===== src/rtl/calc_pkg.sv =====
// Shared encodings for the calculator core: ALU opcodes and the button repeat FSM states.
package calc_pkg;

    typedef enum logic [2:0] {
        OP_ADD = 3'b000,
        OP_SUB = 3'b001,
        OP_AND = 3'b010,
        OP_OR  = 3'b011,
        OP_XOR = 3'b100,
        OP_SLT = 3'b101,
        OP_SHL = 3'b110,
        OP_SHR = 3'b111
    } op_e;

    typedef enum logic [1:0] {
        IDLE   = 2'b00,
        HELD   = 2'b01,
        REPEAT = 2'b10
    } rpt_state_e;

endpackage


===== src/rtl/calc_unit_if.sv =====
// Button/switch inputs and operand/ALU outputs of the calculator core.
interface calc_unit_if #(
    parameter int unsigned WIDTH = 4
);
    import calc_pkg::*;

    logic             tick;
    logic [1:0]       btn;
    logic [1:0]       dir;
    logic [2:0]       op;
    logic             acc;
    logic [WIDTH-1:0] a_out;
    logic [WIDTH-1:0] b_out;
    logic [WIDTH-1:0] result;
    logic             carry;
    logic             zero;
    logic             ovf;

    modport master (
        output tick, btn, dir, op, acc,
        input  a_out, b_out, result, carry, zero, ovf
    );

    modport slave (
        input  tick, btn, dir, op, acc,
        output a_out, b_out, result, carry, zero, ovf
    );

endinterface


===== src/rtl/btn_repeat.sv =====
// Rising-edge detect plus hold/auto-repeat FSM for one debounced button level.
module btn_repeat
    import calc_pkg::*;
#(
    parameter int unsigned HOLD_TICKS   = 64,
    parameter int unsigned REPEAT_TICKS = 16
) (
    input  logic clk,
    input  logic rst,
    input  logic tick,
    input  logic level,
    output logic step
);

    localparam int unsigned MAX_TICKS = (HOLD_TICKS > REPEAT_TICKS) ? HOLD_TICKS : REPEAT_TICKS;
    localparam int unsigned CNT_W     = $clog2(MAX_TICKS) + 1;
    localparam logic [CNT_W-1:0] HOLD_LAST   = CNT_W'(HOLD_TICKS - 1);
    localparam logic [CNT_W-1:0] REPEAT_LAST = CNT_W'(REPEAT_TICKS - 1);

    rpt_state_e       state;
    logic [CNT_W-1:0] cnt;
    logic             level_q;
    logic             rise;

    assign rise = level & ~level_q;

    // Step is decoded from the current state so the operand moves on the same edge.
    always_comb begin
        step = 1'b0;
        if (!rst && level) begin
            case (state)
                IDLE:    step = rise;
                HELD:    step = tick && (cnt == HOLD_LAST);
                REPEAT:  step = tick && (cnt == REPEAT_LAST);
                default: step = 1'b0;
            endcase
        end
    end

    always_ff @(posedge clk) begin
        // Loaded during reset too, so a level held through reset is not seen as a rise.
        level_q <= level;
        if (rst || !level) begin
            state <= IDLE;
            cnt   <= '0;
        end else begin
            case (state)
                IDLE: begin
                    if (rise) begin
                        state <= HELD;
                        cnt   <= '0;
                    end
                end
                HELD: begin
                    if (tick) begin
                        if (cnt == HOLD_LAST) begin
                            state <= REPEAT;
                            cnt   <= '0;
                        end else begin
                            cnt <= cnt + CNT_W'(1);
                        end
                    end
                end
                REPEAT: begin
                    if (tick) begin
                        if (cnt == REPEAT_LAST) cnt <= '0;
                        else                    cnt <= cnt + CNT_W'(1);
                    end
                end
                default: begin
                    state <= IDLE;
                    cnt   <= '0;
                end
            endcase
        end
    end

endmodule


===== src/rtl/calc_unit.sv =====
// Operand entry registers driven by repeating buttons, plus a registered eight-op ALU
// whose result can be accumulated back into operand A.
module calc_unit
    import calc_pkg::*;
#(
    parameter int unsigned WIDTH        = 4,
    parameter int unsigned HOLD_TICKS   = 64,
    parameter int unsigned REPEAT_TICKS = 16
) (
    input  logic        clk,
    input  logic        rst,
    calc_unit_if.slave  bus
);

    typedef struct packed {
        logic [WIDTH-1:0] res;
        logic             carry;
        logic             ovf;
    } alu_out_t;

    function automatic alu_out_t alu(input op_e op, input logic [WIDTH-1:0] a,
                                     input logic [WIDTH-1:0] b);
        alu_out_t       o;
        logic [WIDTH:0] ext;
        o   = '0;
        ext = '0;
        case (op)
            OP_ADD: begin
                ext     = {1'b0, a} + {1'b0, b};
                o.res   = ext[WIDTH-1:0];
                o.carry = ext[WIDTH];
                o.ovf   = (a[WIDTH-1] == b[WIDTH-1]) && (ext[WIDTH-1] != a[WIDTH-1]);
            end
            OP_SUB: begin
                // Carry is the inverted borrow: set when A >= B unsigned.
                ext     = {1'b0, a} - {1'b0, b};
                o.res   = ext[WIDTH-1:0];
                o.carry = ~ext[WIDTH];
                o.ovf   = (a[WIDTH-1] != b[WIDTH-1]) && (ext[WIDTH-1] != a[WIDTH-1]);
            end
            OP_AND: o.res = a & b;
            OP_OR:  o.res = a | b;
            OP_XOR: o.res = a ^ b;
            OP_SLT: o.res = WIDTH'($signed(a) < $signed(b));
            OP_SHL: begin
                o.res   = {a[WIDTH-2:0], 1'b0};
                o.carry = a[WIDTH-1];
            end
            OP_SHR: begin
                o.res   = {1'b0, a[WIDTH-1:1]};
                o.carry = a[0];
            end
            default: o = '0;
        endcase
        return o;
    endfunction

    logic [1:0]       step;
    logic             acc_q;
    logic             acc_rise;
    logic [WIDTH-1:0] a_q;
    logic [WIDTH-1:0] b_q;
    logic [WIDTH-1:0] result_q;
    logic             carry_q;
    logic             zero_q;
    logic             ovf_q;
    alu_out_t         alu_o;

    btn_repeat #(
        .HOLD_TICKS  (HOLD_TICKS),
        .REPEAT_TICKS(REPEAT_TICKS)
    ) u_rpt_a (
        .clk  (clk),
        .rst  (rst),
        .tick (bus.tick),
        .level(bus.btn[0]),
        .step (step[0])
    );

    btn_repeat #(
        .HOLD_TICKS  (HOLD_TICKS),
        .REPEAT_TICKS(REPEAT_TICKS)
    ) u_rpt_b (
        .clk  (clk),
        .rst  (rst),
        .tick (bus.tick),
        .level(bus.btn[1]),
        .step (step[1])
    );

    assign acc_rise = bus.acc & ~acc_q;
    assign alu_o    = alu(op_e'(bus.op), a_q, b_q);

    always_ff @(posedge clk) begin
        acc_q <= bus.acc;
        if (rst) begin
            a_q      <= '0;
            b_q      <= '0;
            result_q <= '0;
            carry_q  <= 1'b0;
            zero_q   <= 1'b1;
            ovf_q    <= 1'b0;
        end else begin
            // Accumulate wins over an A step in the same cycle; that step is lost.
            if (acc_rise) begin
                a_q <= result_q;
            end else if (step[0]) begin
                a_q <= bus.dir[0] ? a_q - WIDTH'(1) : a_q + WIDTH'(1);
            end
            if (step[1]) begin
                b_q <= bus.dir[1] ? b_q - WIDTH'(1) : b_q + WIDTH'(1);
            end
            result_q <= alu_o.res;
            carry_q  <= alu_o.carry;
            zero_q   <= (alu_o.res == '0);
            ovf_q    <= alu_o.ovf;
        end
    end

    assign bus.a_out  = a_q;
    assign bus.b_out  = b_q;
    assign bus.result = result_q;
    assign bus.carry  = carry_q;
    assign bus.zero   = zero_q;
    assign bus.ovf    = ovf_q;

endmodule


===== src/flat_wrapper.sv =====
// flat-port wrapper written by rule: the top's interface ports become plain ports
module calc_unit_flat import calc_pkg::*;
#(
    parameter int unsigned WIDTH        = 4,
    parameter int unsigned HOLD_TICKS   = 64,
    parameter int unsigned REPEAT_TICKS = 16
)
  (clk, rst, bus_tick, bus_btn, bus_dir, bus_op, bus_acc, bus_a_out, bus_b_out, bus_result, bus_carry, bus_zero, bus_ovf);
  calc_unit_if #(.WIDTH(WIDTH)) bus_i ();
  input  logic clk;
  input  logic rst;
  input wire logic [$bits(bus_i.tick)-1:0] bus_tick;
  input wire logic [$bits(bus_i.btn)-1:0] bus_btn;
  input wire logic [$bits(bus_i.dir)-1:0] bus_dir;
  input wire logic [$bits(bus_i.op)-1:0] bus_op;
  input wire logic [$bits(bus_i.acc)-1:0] bus_acc;
  output wire logic [$bits(bus_i.a_out)-1:0] bus_a_out;
  output wire logic [$bits(bus_i.b_out)-1:0] bus_b_out;
  output wire logic [$bits(bus_i.result)-1:0] bus_result;
  output wire logic [$bits(bus_i.carry)-1:0] bus_carry;
  output wire logic [$bits(bus_i.zero)-1:0] bus_zero;
  output wire logic [$bits(bus_i.ovf)-1:0] bus_ovf;
  assign bus_i.tick = bus_tick;
  assign bus_i.btn = bus_btn;
  assign bus_i.dir = bus_dir;
  assign bus_i.op = bus_op;
  assign bus_i.acc = bus_acc;
  assign bus_a_out = bus_i.a_out;
  assign bus_b_out = bus_i.b_out;
  assign bus_result = bus_i.result;
  assign bus_carry = bus_i.carry;
  assign bus_zero = bus_i.zero;
  assign bus_ovf = bus_i.ovf;
  calc_unit #(.WIDTH(WIDTH), .HOLD_TICKS(HOLD_TICKS), .REPEAT_TICKS(REPEAT_TICKS)) u_core (.clk(clk), .rst(rst), .bus(bus_i));
endmodule

===== config.mk =====
export PLATFORM = asap7
export DESIGN_NAME = calc_unit_flat
export DESIGN_NICKNAME = d
export VERILOG_FILES = /design/src/rtl/calc_pkg.sv /design/src/rtl/calc_unit_if.sv /design/src/rtl/btn_repeat.sv /design/src/rtl/calc_unit.sv /design/src/flat_wrapper.sv
export SDC_FILE = /design/constraint.sdc
export NUM_CORES = 1
export LEC_CHECK = 0
export BUFFER_PORTS_ARGS = -buffer_cell BUFx2_ASAP7_75t_R
export CAP_MARGIN = 20
export CORE_MARGIN = 3
export CORE_UTILIZATION = 65
export CORNER = BC
export CTS_CLUSTER_DIAMETER = 20
export DETAILED_ROUTE_END_ITERATION = 10
export GPL_TIMING_DRIVEN = 1
export PLACE_DENSITY = 0.94
export SYNTH_ARGS = -nofsm -noshare
export SYNTH_HDL_FRONTEND = slang
export SYNTH_SLANG_ARGS = --single-unit

===== constraint.sdc =====
# times in ps, capacitances in fF
create_clock -name clk -period 550 [get_ports clk]
set_input_delay 110 -clock clk [delete_from_list [all_inputs] [get_ports clk]]
set_output_delay 110 -clock clk [all_outputs]
set_load 0.5 [all_outputs]

======== Word level (Yosys, flattened, before mapping) ========
Index checks and enable logic that the tools add are counted.
cells by class
  $add $sub $neg .......................... 8
  multipliers ............................. 0
  divide/modulo/power cells ............... 0
  magnitude comparators ................... 1
  equal/unequal tests ..................... 27
  shift operators ......................... 0
  multiplexer cells ....................... 31
  bitwise gates (word level) .............. 12
  reduce and logical (&&, ||, !) cells .... 22
operators by type and width
  operator             number
  $mux 7               10
  $pmux 7 s3           2
  $pmux 4 s8           1
  $mux 4               4
  $ne 2x2->1 const B   8
  $add 7x1->7 const B  2
  $eq 7x4->1 const B   2
  $eq 7x6->1 const B   2
  $eq 3x3->1 const B   4
  $mux 2               6
  $pmux 2 s3           2
  $add 4x1->4 const B  2
  $logic_and 1x1->1    8
  $reduce_and 4->1     2
  $sub 4x1->4 const B  2
  $eq 3x2->1 const B   2
  $not 1->1            6
  $pmux 1 s3           2
  $reduce_and 3->1     2
  $add 4x4->5          1
  $sub 4x4->5          1
  $and 4x4->4          1
  $eq 2x1->1 const B   2
  $eq 2x2->1 const B   2
  16 further kinds     25
storage, ports and cells
  bits in registers ....................... 36
  bits in latches ......................... 0
  memory bits (writable) .................. 0
  ROM bits ................................ 0
  bits of input ports ..................... 11
  output and inout port bits .............. 15
  logic and storage cells ................. 114
  memories ................................ 0

======== Depth between registers and ports, before layout ========
Gate-level depths: netlist of run 1.
  word-level depth ........................ 6
  gate-level depth with buffers ........... 9
  mapped depth without buffers ............ 8

======== Modules after synthesis ========
A second synthesis of run 1 with hierarchy kept.
second synthesis, totals
  cell total of the unflattened synthesis .. 305
  area total of the unflattened synthesis .. 37.893 sq um
by module, submodules not included
  module      instances  cells an instance  area each (sq um)  seq. area each (sq um)
  calc_unit   1          165                20.689             4.666
  btn_repeat  2          70                 8.602              2.916

======== Worst setup path after synthesis of run 1 ========
OpenSTA, ideal clock, no wires.
  path type ............................... input-to-reg
  from .................................... in bus_btn[1]
  to ...................................... reg u_core.u_rpt_b.cnt[6]
  library setup time ...................... 15.2 ps
  data arrival time ....................... 246.2 ps
  required time ........................... 534.8 ps
  path slack .............................. 288.6 ps
  stages on the path ...................... 6
  path buffers ............................ 0
  cell sequence ........................... NAND3x1 > OA211x2 > OR5x1 > OR3x2 > XNOR2x1 > AND3x2
on the way
  word-level cells in the longest chain between the ends .. 3
  elaborated cells on any way between the ends .. 5
  classes of those cells .................. eq/ne (1); bitwise (1); reduce/logical (3)
RTL lines
  item                        RTL line            source
  start, declared             flat_wrapper.sv:13  input wire logic [$bits(bus_i.btn)-1:0] bus_btn;
  $and 1x1->1                 btn_repeat.sv:25    assign rise = level & ~level_q;
  $ne 2x2->1 (no line)        n/a
  $reduce_and 3->1 (no line)  n/a
  end signal, assigned        btn_repeat.sv:60    cnt <= cnt + CNT_W'(1);
  end signal, assigned        btn_repeat.sv:67    else cnt <= cnt + CNT_W'(1);
  end, declared               btn_repeat.sv:21    logic [CNT_W-1:0] cnt;
Several ways; a longest one is shown, not always the timed one.
A chain may end at the register's enable or synchronous reset.

======== Worst setup path in the final report of run 1 ========
  from .................................... reg u_core.a_q[1], in the netlist u_core.bus.a_out[1]
  to ...................................... out bus_a_out[1]
RTL lines
  item                    RTL line            source
  start, declared         calc_unit.sv:61     logic [WIDTH-1:0] a_q;
  start signal, assigned  calc_unit.sv:106    a_q <= result_q;
  start signal, assigned  calc_unit.sv:108    a_q <= bus.dir[0] ? a_q - WIDTH'(1) : a_q + WIDTH'(1);
  end, declared           flat_wrapper.sv:17  output wire logic [$bits(bus_i.a_out)-1:0] bus_a_out;
No word-level cell between the ends.

==> flow_summary_export.csv, run 1 <==
group,metric,value,unit
outcome,status,"finished clean",
power,pwr-share-comb,22.7,%
floorplan,core_area,54.7,um^2
critical_path,cp.arrival,171,ps
clock_tree,hold_buffers,0,
clock_tree,cts_tree,"built",
logic_synthesis,ys.flop_type,"DFFHQNx1",
grt,gr-total-overflow,0,
critical_path,r2r_end,"u_core.bus.zero$_SDFF_PP1_",
power,ir_drop,0.00169,V
critical_path,timing.critical_path.buf_inv,2,
grt,track_usage,4.79,%
timing,maxSlewViolCount,0,
logic_synthesis,yosys_register_bits,36,
critical_path,required,440,ps
clock_tree,cts_num_sinks,36,
power,swShare,29.2,%
detailed_routing,wl,709,um
critical_path,r2r_cells,7,
power,p_sw,0.0703,mW
floorplan,die_w,13.6,um
clock_tree,postCtsResizedCells,0,
critical_path,end_kind,"output pin",
power,p_int,0.171,mW
detailed_routing,vias,2762,
timing,max_freq,3.55,GHz
run,drv_cap,0,
floorplan,num_rows,27,
clock_tree,cts-buffers-inserted,5,
cells_and_area,final_core_util,73.9,%
critical_path,r2r_setup_slack,273,ps
logic_synthesis,synth.area.top_cells,"DFFHQNx1 28%, AND2x2 5.6%, INVx1 4.9%",
critical_path,endpoint,"bus_a_out[1]",
cells_and_area,final.fill_count,256,
logic_synthesis,synth_top_area_share,28.2,%
timing,clock_skew,4.03,ps
logic_synthesis,synthArstFlopShare,0,%
logic_synthesis,syn-instance-count,307,
critical_path,cp_slowest_cell,"DFFHQNx1",
logic_synthesis,ys_warn_count,1,
timing,finalCritPeriodShare,51.2,%
detailed_routing,drtIter0Drc,78,
floorplan,ioPinCount,26,
power,power.leakage,26.7,nW
timing,setup_tns,0,ps
cells_and_area,seqCellArea,10.5,um^2
clock_tree,cts_root_buffer,"BUFx2",
clock_tree,postCtsSetupBuffers,0,
critical_path,cp-startpoint,"u_core.bus.a_out[1]$_SDFFE_PP0P_",
placement,gp_congestion,0.547,
timing,worst_pin_slew,88.8,ps
logic_synthesis,synth_nets,323,
logic_synthesis,seq_area_frac_synth,28.2,%
power,power_density,5960,nW/um^2
detailed_routing,wl_per_cell,1.87,um
logic_synthesis,synth_cell_types,41,
cells_and_area,num_antenna_cells,0,
power,pwr-share-seq,45.9,%
floorplan,start_util,68.0,%
timing,finalSetupViolations,0,
floorplan,die_area,184,um^2
critical_path,crit_type,"reg2out",
cells_and_area,nets,341,
clock_tree,htreeDepth,2,
clock_tree,clock_latency,40,ps
placement,io_buffers,25,
detailed_routing,drc_errors,0,
placement,hpwlAfterDp,542,um
critical_path,slowest_delay,71,ps
critical_path,path_depth,2,
cells_and_area,multi_input_comb_area,23.6,um^2
timing,rsz0062_at_grt,"no",
grt,grt_pass1_vias,2496,
clock_tree,clockBufferDepth,2,
detailed_routing,drtPass1Iterations,4,
logic_synthesis,synthMostInstantiatedCell,"INVx1",
critical_path,r2r-start,"u_core.bus.a_out[1]$_SDFFE_PP0P_",
logic_synthesis,ys_top_cells_by_count,"42 x INVx1, 36 x DFFHQNx1, 24 x AND2x2",
logic_synthesis,yosysTopAreaCell,"DFFHQNx1",
grt,grt_start_max_net_pins,14,
timing,hold_slack,50.0,ps
logic_synthesis,netlist_area,37.2,um^2
grt,grt_pass1_wl,1170,um
power,power_frac_clock,31.4,%
timing,finalCriticalPeriod,281,ps
critical_path,startpoint_type,"register",
detailed_routing,final_antenna_net_count,0,
critical_path,critPathMaxFanout,10,
timing,hold_viol_final,0,
logic_synthesis,avgSynthCellArea,0.121,um^2
critical_path,crit_family,"flip-flops",
min_path,hold_class,"reg2reg",
clock_tree,cts.clk_slew.worst_paths,27,ps
cells_and_area,drive_above_1_share,38.3,%
cells_and_area,area_growth,8.58,%
floorplan,die_h,13.6,um
timing,relSlewSlack,72.3,%
detailed_routing,via_per_inst,7.27,
critical_path,cp_cell_sequence,"INVx1 > BUFx2",
## power groups by stage
| stage | Combinational [mW] | Clock (mW) | Sequential (mW) |
|---|---|---|---|
| 6_report | 0.0547 | 0.0756 | 0.111 |
| 5_1_grt | 0.0569 | 0.0788 | 0.111 |
| 4_1_cts | 0.0546 | 0.0758 | 0.111 |
| 3_5_place_dp | 0.0542 | 0 | 0.114 |
| 3_3_place_gp | 0.0537 | 0 | 0.114 |
| 2_1_floorplan | 0.0499 | 0 | 0.111 |
## worst min path at each step
stage                                            start                            endpoint  slack, ps  depth (start not counted)
global route        u_core.u_rpt_a.cnt[2]$_SDFFE_PP0P_  u_core.u_rpt_a.cnt[2]$_SDFFE_PP0P_         53                          2
floorplan           u_core.u_rpt_a.cnt[2]$_SDFFE_PP0P_  u_core.u_rpt_a.cnt[2]$_SDFFE_PP0P_         46                          2
CTS                 u_core.u_rpt_a.cnt[2]$_SDFFE_PP0P_  u_core.u_rpt_a.cnt[2]$_SDFFE_PP0P_         50                          2
global placement    u_core.u_rpt_a.cnt[2]$_SDFFE_PP0P_  u_core.u_rpt_a.cnt[2]$_SDFFE_PP0P_         48                          2
detailed placement  u_core.u_rpt_a.cnt[2]$_SDFFE_PP0P_  u_core.u_rpt_a.cnt[2]$_SDFFE_PP0P_         49                          2
finish              u_core.u_rpt_b.cnt[3]$_SDFFE_PP0P_  u_core.u_rpt_b.cnt[3]$_SDFFE_PP0P_         50                          2
## cells by family (layout without fill, tap and decap cells)
family                   count (synthesis)  in the layout  share of synthesized area, %
buffers and inverters                   58             77                          8.30
XOR/XNOR                                17             17                          7.36
AND/OR/NAND/NOR                        116            116                          29.2
flip-flops                              36             36                          28.2
AO/OA/AOI/OAI                           71             71                          22.8
adder cells (fa/ha/maj)                  9              9                          4.15
## layer usage
metal / global-route usage (%) / share of wire (%) / wire [um]
M4: 2.02 / 12 / 82
M3: 9.85 / 49 / 348
M7: 0 / 0 / 0
M2: 10.1 / 37 / 260
M5: 1.08 / 2.5 / 18
M6: 0 / 0 / 0
## worst min-delay path: stages (launching register included)
cell and delay (ps):
DFFHQNx1 44, OAI21x1 7, AND4x2 14
## registers in the layout, indices dropped and copies added (netlist names)
name,count
u_core.bus.carry,1
u_core.bus.b_out,4
u_core.u_rpt_b.cnt,7
u_core.u_rpt_a.state,2
u_core.bus.result,4
u_core.bus.zero,1
u_core.u_rpt_b.level_q,1
u_core.acc_q,1
u_core.u_rpt_a.cnt,7
u_core.u_rpt_b.state,2
u_core.bus.a_out,4
u_core.u_rpt_a.level_q,1
u_core.bus.ovf,1
## layout by cell type (no fill, tap or decap), types with 2 or more instances in the layout
master	count
OR3x1	16
BUFx2	30
AOI211x1	3
INVx2	2
INVx1	42
OR4x1	6
FAx1	5
OR2x4	2
OA211x2	10
OAI21x1	6
BUFx12	2
NOR3x1	3
XNOR2x2	9
DFFHQNx1	36
AOI21x1	4
AND3x1	20
AO31x2	2
AND4x1	6
NAND3x1	2
AND4x2	2
NAND2x1	13
XOR2x2	7
OA222x2	3
AO21x1	17
OA22x2	2
OA21x2	18
AND2x2	24
NOR2x1	17
OR2x2	2
MAJx2	4
## through the flow
| step | area, um^2 | cells | setup slack (ps) | power (mW) |
|---|---|---|---|---|
| after detailed placement | 39.5 | 372 | 263 | 0.169 |
| after global routing | 40.4 | 380 | 262 | 0.247 |
| after CTS | 40.4 | 380 | 267 | 0.241 |
| after global placement | 39.5 | 372 | 266 | 0.168 |
| final | 40.4 | 380 | 269 | 0.241 |
| after floorplan | 37.2 | 307 | 289 | 0.161 |
## area by class of cell
class | count | area share (%)
well taps | 54 | 3.90
multi-input cells | 213 | 58.5
clock inverters | 1 | 0.253
inverters | 44 | 4.83
clock buffers | 7 | 2.06
flip-flops and latches | 36 | 26.0
repair buffers | 25 | 4.51
Note: power is estimated with default switching activity, not from simulation.
==> run 2: changes to the inputs <==
--- a/config.mk
+++ b/config.mk
@@ -5,15 +5,16 @@
 export SDC_FILE = /design/constraint.sdc
 export NUM_CORES = 1
 export LEC_CHECK = 0
+export ABC_AREA = 1
 export BUFFER_PORTS_ARGS = -buffer_cell BUFx2_ASAP7_75t_R
 export CAP_MARGIN = 20
 export CORE_MARGIN = 3
-export CORE_UTILIZATION = 65
+export CORE_UTILIZATION = 61
 export CORNER = BC
 export CTS_CLUSTER_DIAMETER = 20
 export DETAILED_ROUTE_END_ITERATION = 10
 export GPL_TIMING_DRIVEN = 1
-export PLACE_DENSITY = 0.94
+export PLACE_DENSITY = 0.89
 export SYNTH_ARGS = -nofsm -noshare
 export SYNTH_HDL_FRONTEND = slang
 export SYNTH_SLANG_ARGS = --single-unit
==> constraint.sdc (replaced) <==
# times in ps, capacitances in fF
create_clock -name clk -period 289 [get_ports clk]
set_input_delay 57.8 -clock clk [delete_from_list [all_inputs] [get_ports clk]]
set_output_delay 57.8 -clock clk [all_outputs]
set_load 0.5 [all_outputs]
==> run 2 against run 1 <==
  * Cell area up 13%
  * Via count up 3.8%
  * Count of clock-buffer cells in the layout stayed put
  * Sequential share of layout area decreased by 3.0 points
  * Routed wire length grew 4.4%
  * Synthesized cell count increased by 16%
  * Clock power rose by 55%
  * Total power increased by 80%
  * Setup slack lost 200 ps
  * Critical path type is now reg2reg
  * Critical endpoint is now u_core.bus.zero$_SDFF_PP1_
  * Largest cell class unchanged
==> flow_summary_export.csv, run 2 <==
group,metric,value,unit
outcome,status,"finished clean",
logic_synthesis,ys_top_cells_by_count,"48 x INVx1, 39 x NAND2x1, 36 x DFFHQNx1",
detailed_routing,wl,740,um
logic_synthesis,synthMostInstantiatedCell,"INVx1",
cells_and_area,area_growth,8.69,%
logic_synthesis,yosysTopAreaCell,"DFFHQNx1",
cells_and_area,top_regs,"u_core.u_rpt_a.cnt x7, u_core.u_rpt_b.cnt x7",
critical_path,cp_slowest_cell,"FAx1",
placement,io_buffers,25,
floorplan,die_h,14.3,um
floorplan,ioPinCount,26,
logic_synthesis,yosys_register_bits,36,
power,power_density,9530,nW/um^2
floorplan,num_rows,29,
cells_and_area,final.fill_count,350,
placement,pre_cts_slack,69.7,ps
timing,rsz0062_at_grt,"no",
cells_and_area,multi_input_comb_area,27.5,um^2
critical_path,cp-startpoint,"u_core.bus.a_out[1]$_SDFFE_PP0P_",
critical_path,r2r-start,"u_core.bus.a_out[1]$_SDFFE_PP0P_",
logic_synthesis,syn-instance-count,355,
grt,grt_pass1_vias,2704,
timing,max_freq,4.59,GHz
critical_path,cp_common_cell,"NAND2x1",
logic_synthesis,synth_nets,371,
clock_tree,clock_latency,39,ps
detailed_routing,final_antenna_net_count,0,
cells_and_area,layoutNonFillerInstCount,441,
clock_tree,cts_num_sinks,36,
logic_synthesis,seq_area_frac_synth,25.0,%
clock_tree,cts_tree,"built",
critical_path,cp.arrival,249,ps
clock_tree,hold_buffers,0,
critical_path,crit_type,"reg2reg",
detailed_routing,via_per_inst,6.50,
timing,hold_viol_final,0,
logic_synthesis,avgSynthCellArea,0.118,um^2
timing,finalCritPeriodShare,75.3,%
grt,grt_pass1_wl,1240,um
run,drv_cap,0,
floorplan,core_area,64.7,um^2
grt,grt_start_max_net_pins,12,
timing,finalCriticalPeriod,218,ps
timing,relSlewSlack,79.5,%
logic_synthesis,synth.area.top_cells,"DFFHQNx1 25%, OAI21x1 8.9%, NAND2x1 8.1%",
cells_and_area,num_antenna_cells,0,
clock_tree,postCtsSetupBuffers,0,
cells_and_area,seqCellArea,10.5,um^2
cells_and_area,stdcell_area,45.6,um^2
clock_tree,htreeDepth,2,
placement,gp_congestion,0.544,
timing,setup_tns,0,ps
clock_tree,cts.clk_slew.worst_paths,25,ps
logic_synthesis,ys_warn_count,1,
cells_and_area,nets,398,
critical_path,slowest_delay,48,ps
critical_path,end_kind,"register",
detailed_routing,drtPass1Iterations,4,
clock_tree,clockBufferDepth,2,
grt,track_usage,4.49,%
critical_path,startpoint_type,"register",
logic_synthesis,synthArstFlopShare,0,%
detailed_routing,vias,2866,
logic_synthesis,netlist_area,42.0,um^2
min_path,hp-start,"bus_btn[0]",
clock_tree,cts_root_buffer,"BUFx2",
timing,clock_skew,3.42,ps
logic_synthesis,synth_cell_types,34,
critical_path,critPathMaxFanout,7,
floorplan,die_w,14.3,um
cells_and_area,drive_above_1_share,26.9,%
clock_tree,postCtsResizedCells,0,
placement,placed_area,44.9,um^2
floorplan,start_util,64.9,%
logic_synthesis,ys.flop_type,"DFFHQNx1",
grt,gr-total-overflow,0,
timing,setup_slack,71.3,ps
critical_path,required,320,ps
timing,finalSetupViolations,0,
timing,worst_pin_slew,65.5,ps
cells_and_area,final_cell_mix,"48 x INVx1, 39 x NAND2x1, 36 x DFFHQNx1",
cells_and_area,final_common_cell,"INVx1",
power,power,0.435,mW
detailed_routing,drc_errors,0,
min_path,hold_class,"in2reg",
power,power.leakage,29.3,nW
clock_tree,cts-buffers-inserted,5,
timing,maxSlewViolCount,0,
floorplan,die_area,204,um^2
critical_path,cp_cell_sequence,"INVx2 > FAx1 > FAx1 > NAND2x1 > NAND2x1 > NOR2x1 > NAND2x1 > OAI21x1 > NAND2x1 > NOR2x2",
placement,place_inst,433,
power,ir_drop,0.00407,V
detailed_routing,drtIter0Drc,55,
detailed_routing,wl_per_cell,1.68,um
placement,hpwlAfterDp,633,um
logic_synthesis,synth_top_area_share,25.0,%
## run 2: cells by family after synthesis
logic type / synth area share, %
fa+ha+maj: 2.43
compound gates: 24.6
simple gates: 31.9
flops: 25.0
buf+inv: 9.42
xor+xnor: 6.60
## run 2: worst paths after layout
kind / endpoint / slack (ps) / cells past startpoint
worst max-delay path: u_core.bus.zero$_SDFF_PP1_ / 71 / 10
worst min-delay path: u_core.u_rpt_a.level_q$_DFF_P_ / 19 / 1
worst max register to register: u_core.bus.zero$_SDFF_PP1_ / 71 / 10
worst min register to register: u_core.u_rpt_b.cnt[1]$_SDFFE_PP0P_ / 49 / 2
## run 2: final cells by class
cell class	count	area share, %
sequential	36	23.0
inverter	62	6.55
clock inverter	1	0.160
timing repair buffer	29	4.76
clock buffer	7	1.47
tap	58	3.71
multi-input combinational	248	60.3
## run 2: where the power goes
| group | internal, mW | switching, mW | total (mW) |
|---|---|---|---|
| Clock | 0.0530 | 0.0645 | 0.117 |
| Sequential | 0.195 | 0.00551 | 0.200 |
| Combinational | 0.0474 | 0.0695 | 0.117 |
## run 2: worst max-delay path, delay by kind of cell (launching register included)
kind	cells	cell delay, ps
adder cells (fa/ha/maj)	2	73
AND/OR/NAND/NOR	6	61
flip-flops	1	44
buffers and inverters	1	21
AO/OA/AOI/OAI	1	10
## run 2: metrics by stage
step	hold slack (ps)	util, %
6_report	18.8	70.5
5_1_grt	16.4	70.5
4_1_cts	17.5	70.5
3_5_place_dp	48.2	69.3
3_3_place_gp	47.0	69.3
2_1_floorplan	46.0	-
## run 2: layer usage
metal | global-route usage (%) | wire length (um) | up-vias
M4 | 2.06 | 96 | 19
M5 | 0.865 | 11 | 0
M1 | - | - | 1172
M7 | 0 | 0 | -
M3 | 8.55 | 356 | 160
M2 | 10.2 | 276 | 1515
M6 | 0 | 0 | 0
==> run 3: changes to the inputs <==
--- a/config.mk
+++ b/config.mk
@@ -5,16 +5,16 @@
 export SDC_FILE = /design/constraint.sdc
 export NUM_CORES = 1
 export LEC_CHECK = 0
-export ABC_AREA = 1
+export ABC_AREA = 0
 export BUFFER_PORTS_ARGS = -buffer_cell BUFx2_ASAP7_75t_R
 export CAP_MARGIN = 20
 export CORE_MARGIN = 3
-export CORE_UTILIZATION = 61
+export CORE_UTILIZATION = 54
 export CORNER = BC
 export CTS_CLUSTER_DIAMETER = 20
 export DETAILED_ROUTE_END_ITERATION = 10
 export GPL_TIMING_DRIVEN = 1
-export PLACE_DENSITY = 0.89
+export PLACE_DENSITY = 0.84
 export SYNTH_ARGS = -nofsm -noshare
 export SYNTH_HDL_FRONTEND = slang
 export SYNTH_SLANG_ARGS = --single-unit
==> constraint.sdc (replaced) <==
# times in ps, capacitances in fF
create_clock -name clk -period 190 [get_ports clk]
set_input_delay 38 -clock clk [delete_from_list [all_inputs] [get_ports clk]]
set_output_delay 38 -clock clk [all_outputs]
set_load 0.5 [all_outputs]
==> run 3 against run 2 <==
  * The run now ends with setup timing unresolved
  * Critical path depth is 1 lower
  * Routed wire length increased by 3.5%
  * Worst hold slack worse by 11 ps
  * Total power rose by 77%
  * Count of clock-buffer cells in the layout unchanged
  * Cell count stayed put
  * Sequential share of layout area decreased by 0.21 points
  * Utilization increased by 1.0 points
  * Combinational power is 79% higher
  * Largest cell class unchanged
  * Largest power group unchanged
  * Highest routed layer unchanged
==> flow_summary_export.csv, run 3 (synthesis results as in run 1) <==
group,metric,value,unit
outcome,status,"finished, violations left",
outcome,violations,"setup timing",
detailed_routing,via_per_inst,6.66,
cells_and_area,top_regs,"u_core.u_rpt_a.cnt x7, u_core.u_rpt_b.cnt x7",
cells_and_area,final_common_cell,"BUFx3",
floorplan,die_w,14.3,um
detailed_routing,routed.top_layer,"M5",
grt,grt_start_max_net_pins,13,
grt,grt_pass1_wl,1230,um
timing,setup_slack,-27.9,ps
critical_path,r2r-start,"u_core.bus.b_out[0]$_SDFFE_PP0P_",
floorplan,die_area,205,um^2
timing,hold_viol_final,0,
critical_path,r2r_end,"u_core.bus.zero$_SDFF_PP1_",
detailed_routing,vias,2935,
critical_path,cp_slowest_cell,"DFFHQNx1",
timing,relSlewSlack,86.4,%
placement,hpwlAfterDp,628,um
critical_path,crit_type,"reg2reg",
detailed_routing,drtPass1Iterations,4,
detailed_routing,wl_per_cell,1.74,um
timing,max_freq,4.59,GHz
detailed_routing,routedLengthm2,283,um
detailed_routing,wl,766,um
power,power,0.769,mW
grt,track_usage,4.44,%
timing,clock_skew,4.38,ps
critical_path,required,222,ps
floorplan,die_h,14.3,um
clock_tree,clock_latency,40,ps
placement,place_inst,428,
cells_and_area,seqCellArea,10.6,um^2
timing,rsz0062_at_grt,"yes",
cells_and_area,final_cell_mix,"53 x BUFx3, 35 x INVx1, 32 x DFFHQNx1",
clock_tree,cts.clk_slew.worst_paths,28,ps
min_path,whs_path_depth,2,
floorplan,num_rows,29,
detailed_routing,dr_wl_m4,68,um
critical_path,cp_cell_sequence,"BUFx3 > INVx3 > NAND2x2 > FAx1 > OR3x1 > OA21x2 > OA222x2 > AO21x1 > AND4x2",
grt,grt_pass1_vias,2692,
cells_and_area,area_growth,24.3,%
timing,finalSetupViolations,9,
clock_tree,cts_root_buffer,"BUFx2",
detailed_routing,wl_m3,392,um
floorplan,core_area,64.7,um^2
detailed_routing,final_antenna_net_count,0,
timing,finalCritPeriodShare,115,%
critical_path,r2r_setup_slack,-28,ps
cells_and_area,drive_above_1_share,50.9,%
floorplan,start_util,57.5,%
timing,setup_tns,-95.5,ps
cells_and_area,multi_input_comb_area,23.8,um^2
timing,worst_pin_slew,43.6,ps
critical_path,end_kind,"register",
cells_and_area,layoutNonFillerInstCount,441,
power,power.leakage,34.2,nW
min_path,hold-path-endpoint,"u_core.u_rpt_a.level_q$_DFF_P_",
timing,finalCriticalPeriod,218,ps
power,ir_drop,0.00468,V
clock_tree,cts-buffers-inserted,5,
clock_tree,clockBufferDepth,2,
placement,io_buffers,25,
run,drv_cap,0,
critical_path,r2r_cells,9,
min_path,hp-start,"bus_btn[0]",
cells_and_area,nets,398,
cells_and_area,num_antenna_cells,0,
clock_tree,cts_num_sinks,36,
critical_path,startpoint_type,"register",
clock_tree,cts_tree,"built",
power,power_density,16600,nW/um^2
critical_path,critPathMaxFanout,3,
timing,maxSlewViolCount,0,
critical_path,slowest_delay,51,ps
floorplan,ioPinCount,26,
min_path,hold_class,"in2reg",
placement,gp_congestion,0.573,
critical_path,cp.arrival,250,ps
grt,gr-total-overflow,0,
clock_tree,htreeDepth,2,
detailed_routing,drtIter0Drc,46,
detailed_routing,drc_errors,0,
placement,pre_cts_slack,-29.1,ps
cells_and_area,final.fill_count,307,
## run 3: cell count changes in the layout (fill, tap and decap cells not counted), moves of 12 or more
cell     change
BUFx3       +49
NAND2x1     -27
OAI21x1     -26
AOI21x1     -21
NOR2x1      -16
OR3x1       +14
INVx1       -13
AND2x2      +12
## run 3: cell type report
class / count / area share, %
clock buffer: 7 / 2.24
clock inverter: 1 / 0.158
inverter: 44 / 4.54
multi-input combinational: 213 / 51.4
sequential: 36 / 22.8
tap: 58 / 3.65
timing repair buffer: 82 / 15.2
## run 3: critical path: cells and delay by family, from the launching register on
kind                     cells  cell delay [ps]
AND/OR/NAND/NOR              3               50
buffers and inverters        2               26
AO/OA/AOI/OAI                3               55
flip-flops                   1               51
adder cells (fa/ha/maj)      1               28
## run 3: stage by stage
stage | area (um^2) | util, % | hold slack (ps)
2_1_floorplan | 37.7 | - | 28.8
4_1_cts | 45.9 | 71.0 | 7.03
3_5_place_dp | 44.5 | 68.8 | 41.8
3_3_place_gp | 44.5 | 68.8 | 41.6
5_1_grt | 46.3 | 71.5 | 4.38
6_report | 46.3 | 71.5 | 7.70
## run 3: worst max path at each step
stage / start / endpoint / slack, ps / depth (start not counted)
detailed placement: u_core.bus.b_out[0]$_SDFFE_PP0P_ / u_core.bus.zero$_SDFF_PP1_ / -29 / 9
finish: u_core.bus.b_out[0]$_SDFFE_PP0P_ / u_core.bus.zero$_SDFF_PP1_ / -28 / 9
global placement: u_core.bus.b_out[0]$_SDFFE_PP0P_ / u_core.bus.zero$_SDFF_PP1_ / -25 / 9
CTS: u_core.bus.b_out[0]$_SDFFE_PP0P_ / u_core.bus.zero$_SDFF_PP1_ / -27 / 9
floorplan: u_core.bus.a_out[0]$_SDFFE_PP0P_ / u_core.bus.zero$_SDFF_PP1_ / -41 / 8
global route: u_core.bus.b_out[0]$_SDFFE_PP0P_ / u_core.bus.zero$_SDFF_PP1_ / -33 / 9
## run 3: timing repair
item,in CTS,in global routing
gates cloned,0,0
setup buffers,2,2
setup endpoints to repair,10,15
resized for setup,4,7
endpoints found under the hold margin,1,0
hold buffers,1,0
pin swaps,5,9
## run 3: report_power, final
part / switching [mW] / internal, mW
clock network: 0.107 / 0.144
registers: 0.00860 / 0.300
logic: 0.0966 / 0.113
## run 3: routing by layer
layer	track usage (%)	vias up
M1	-	1188
M2	9.06	1568
M3	9.44	155
M4	1.55	24
M5	1.25	0
M6	0	0
M7	0	-
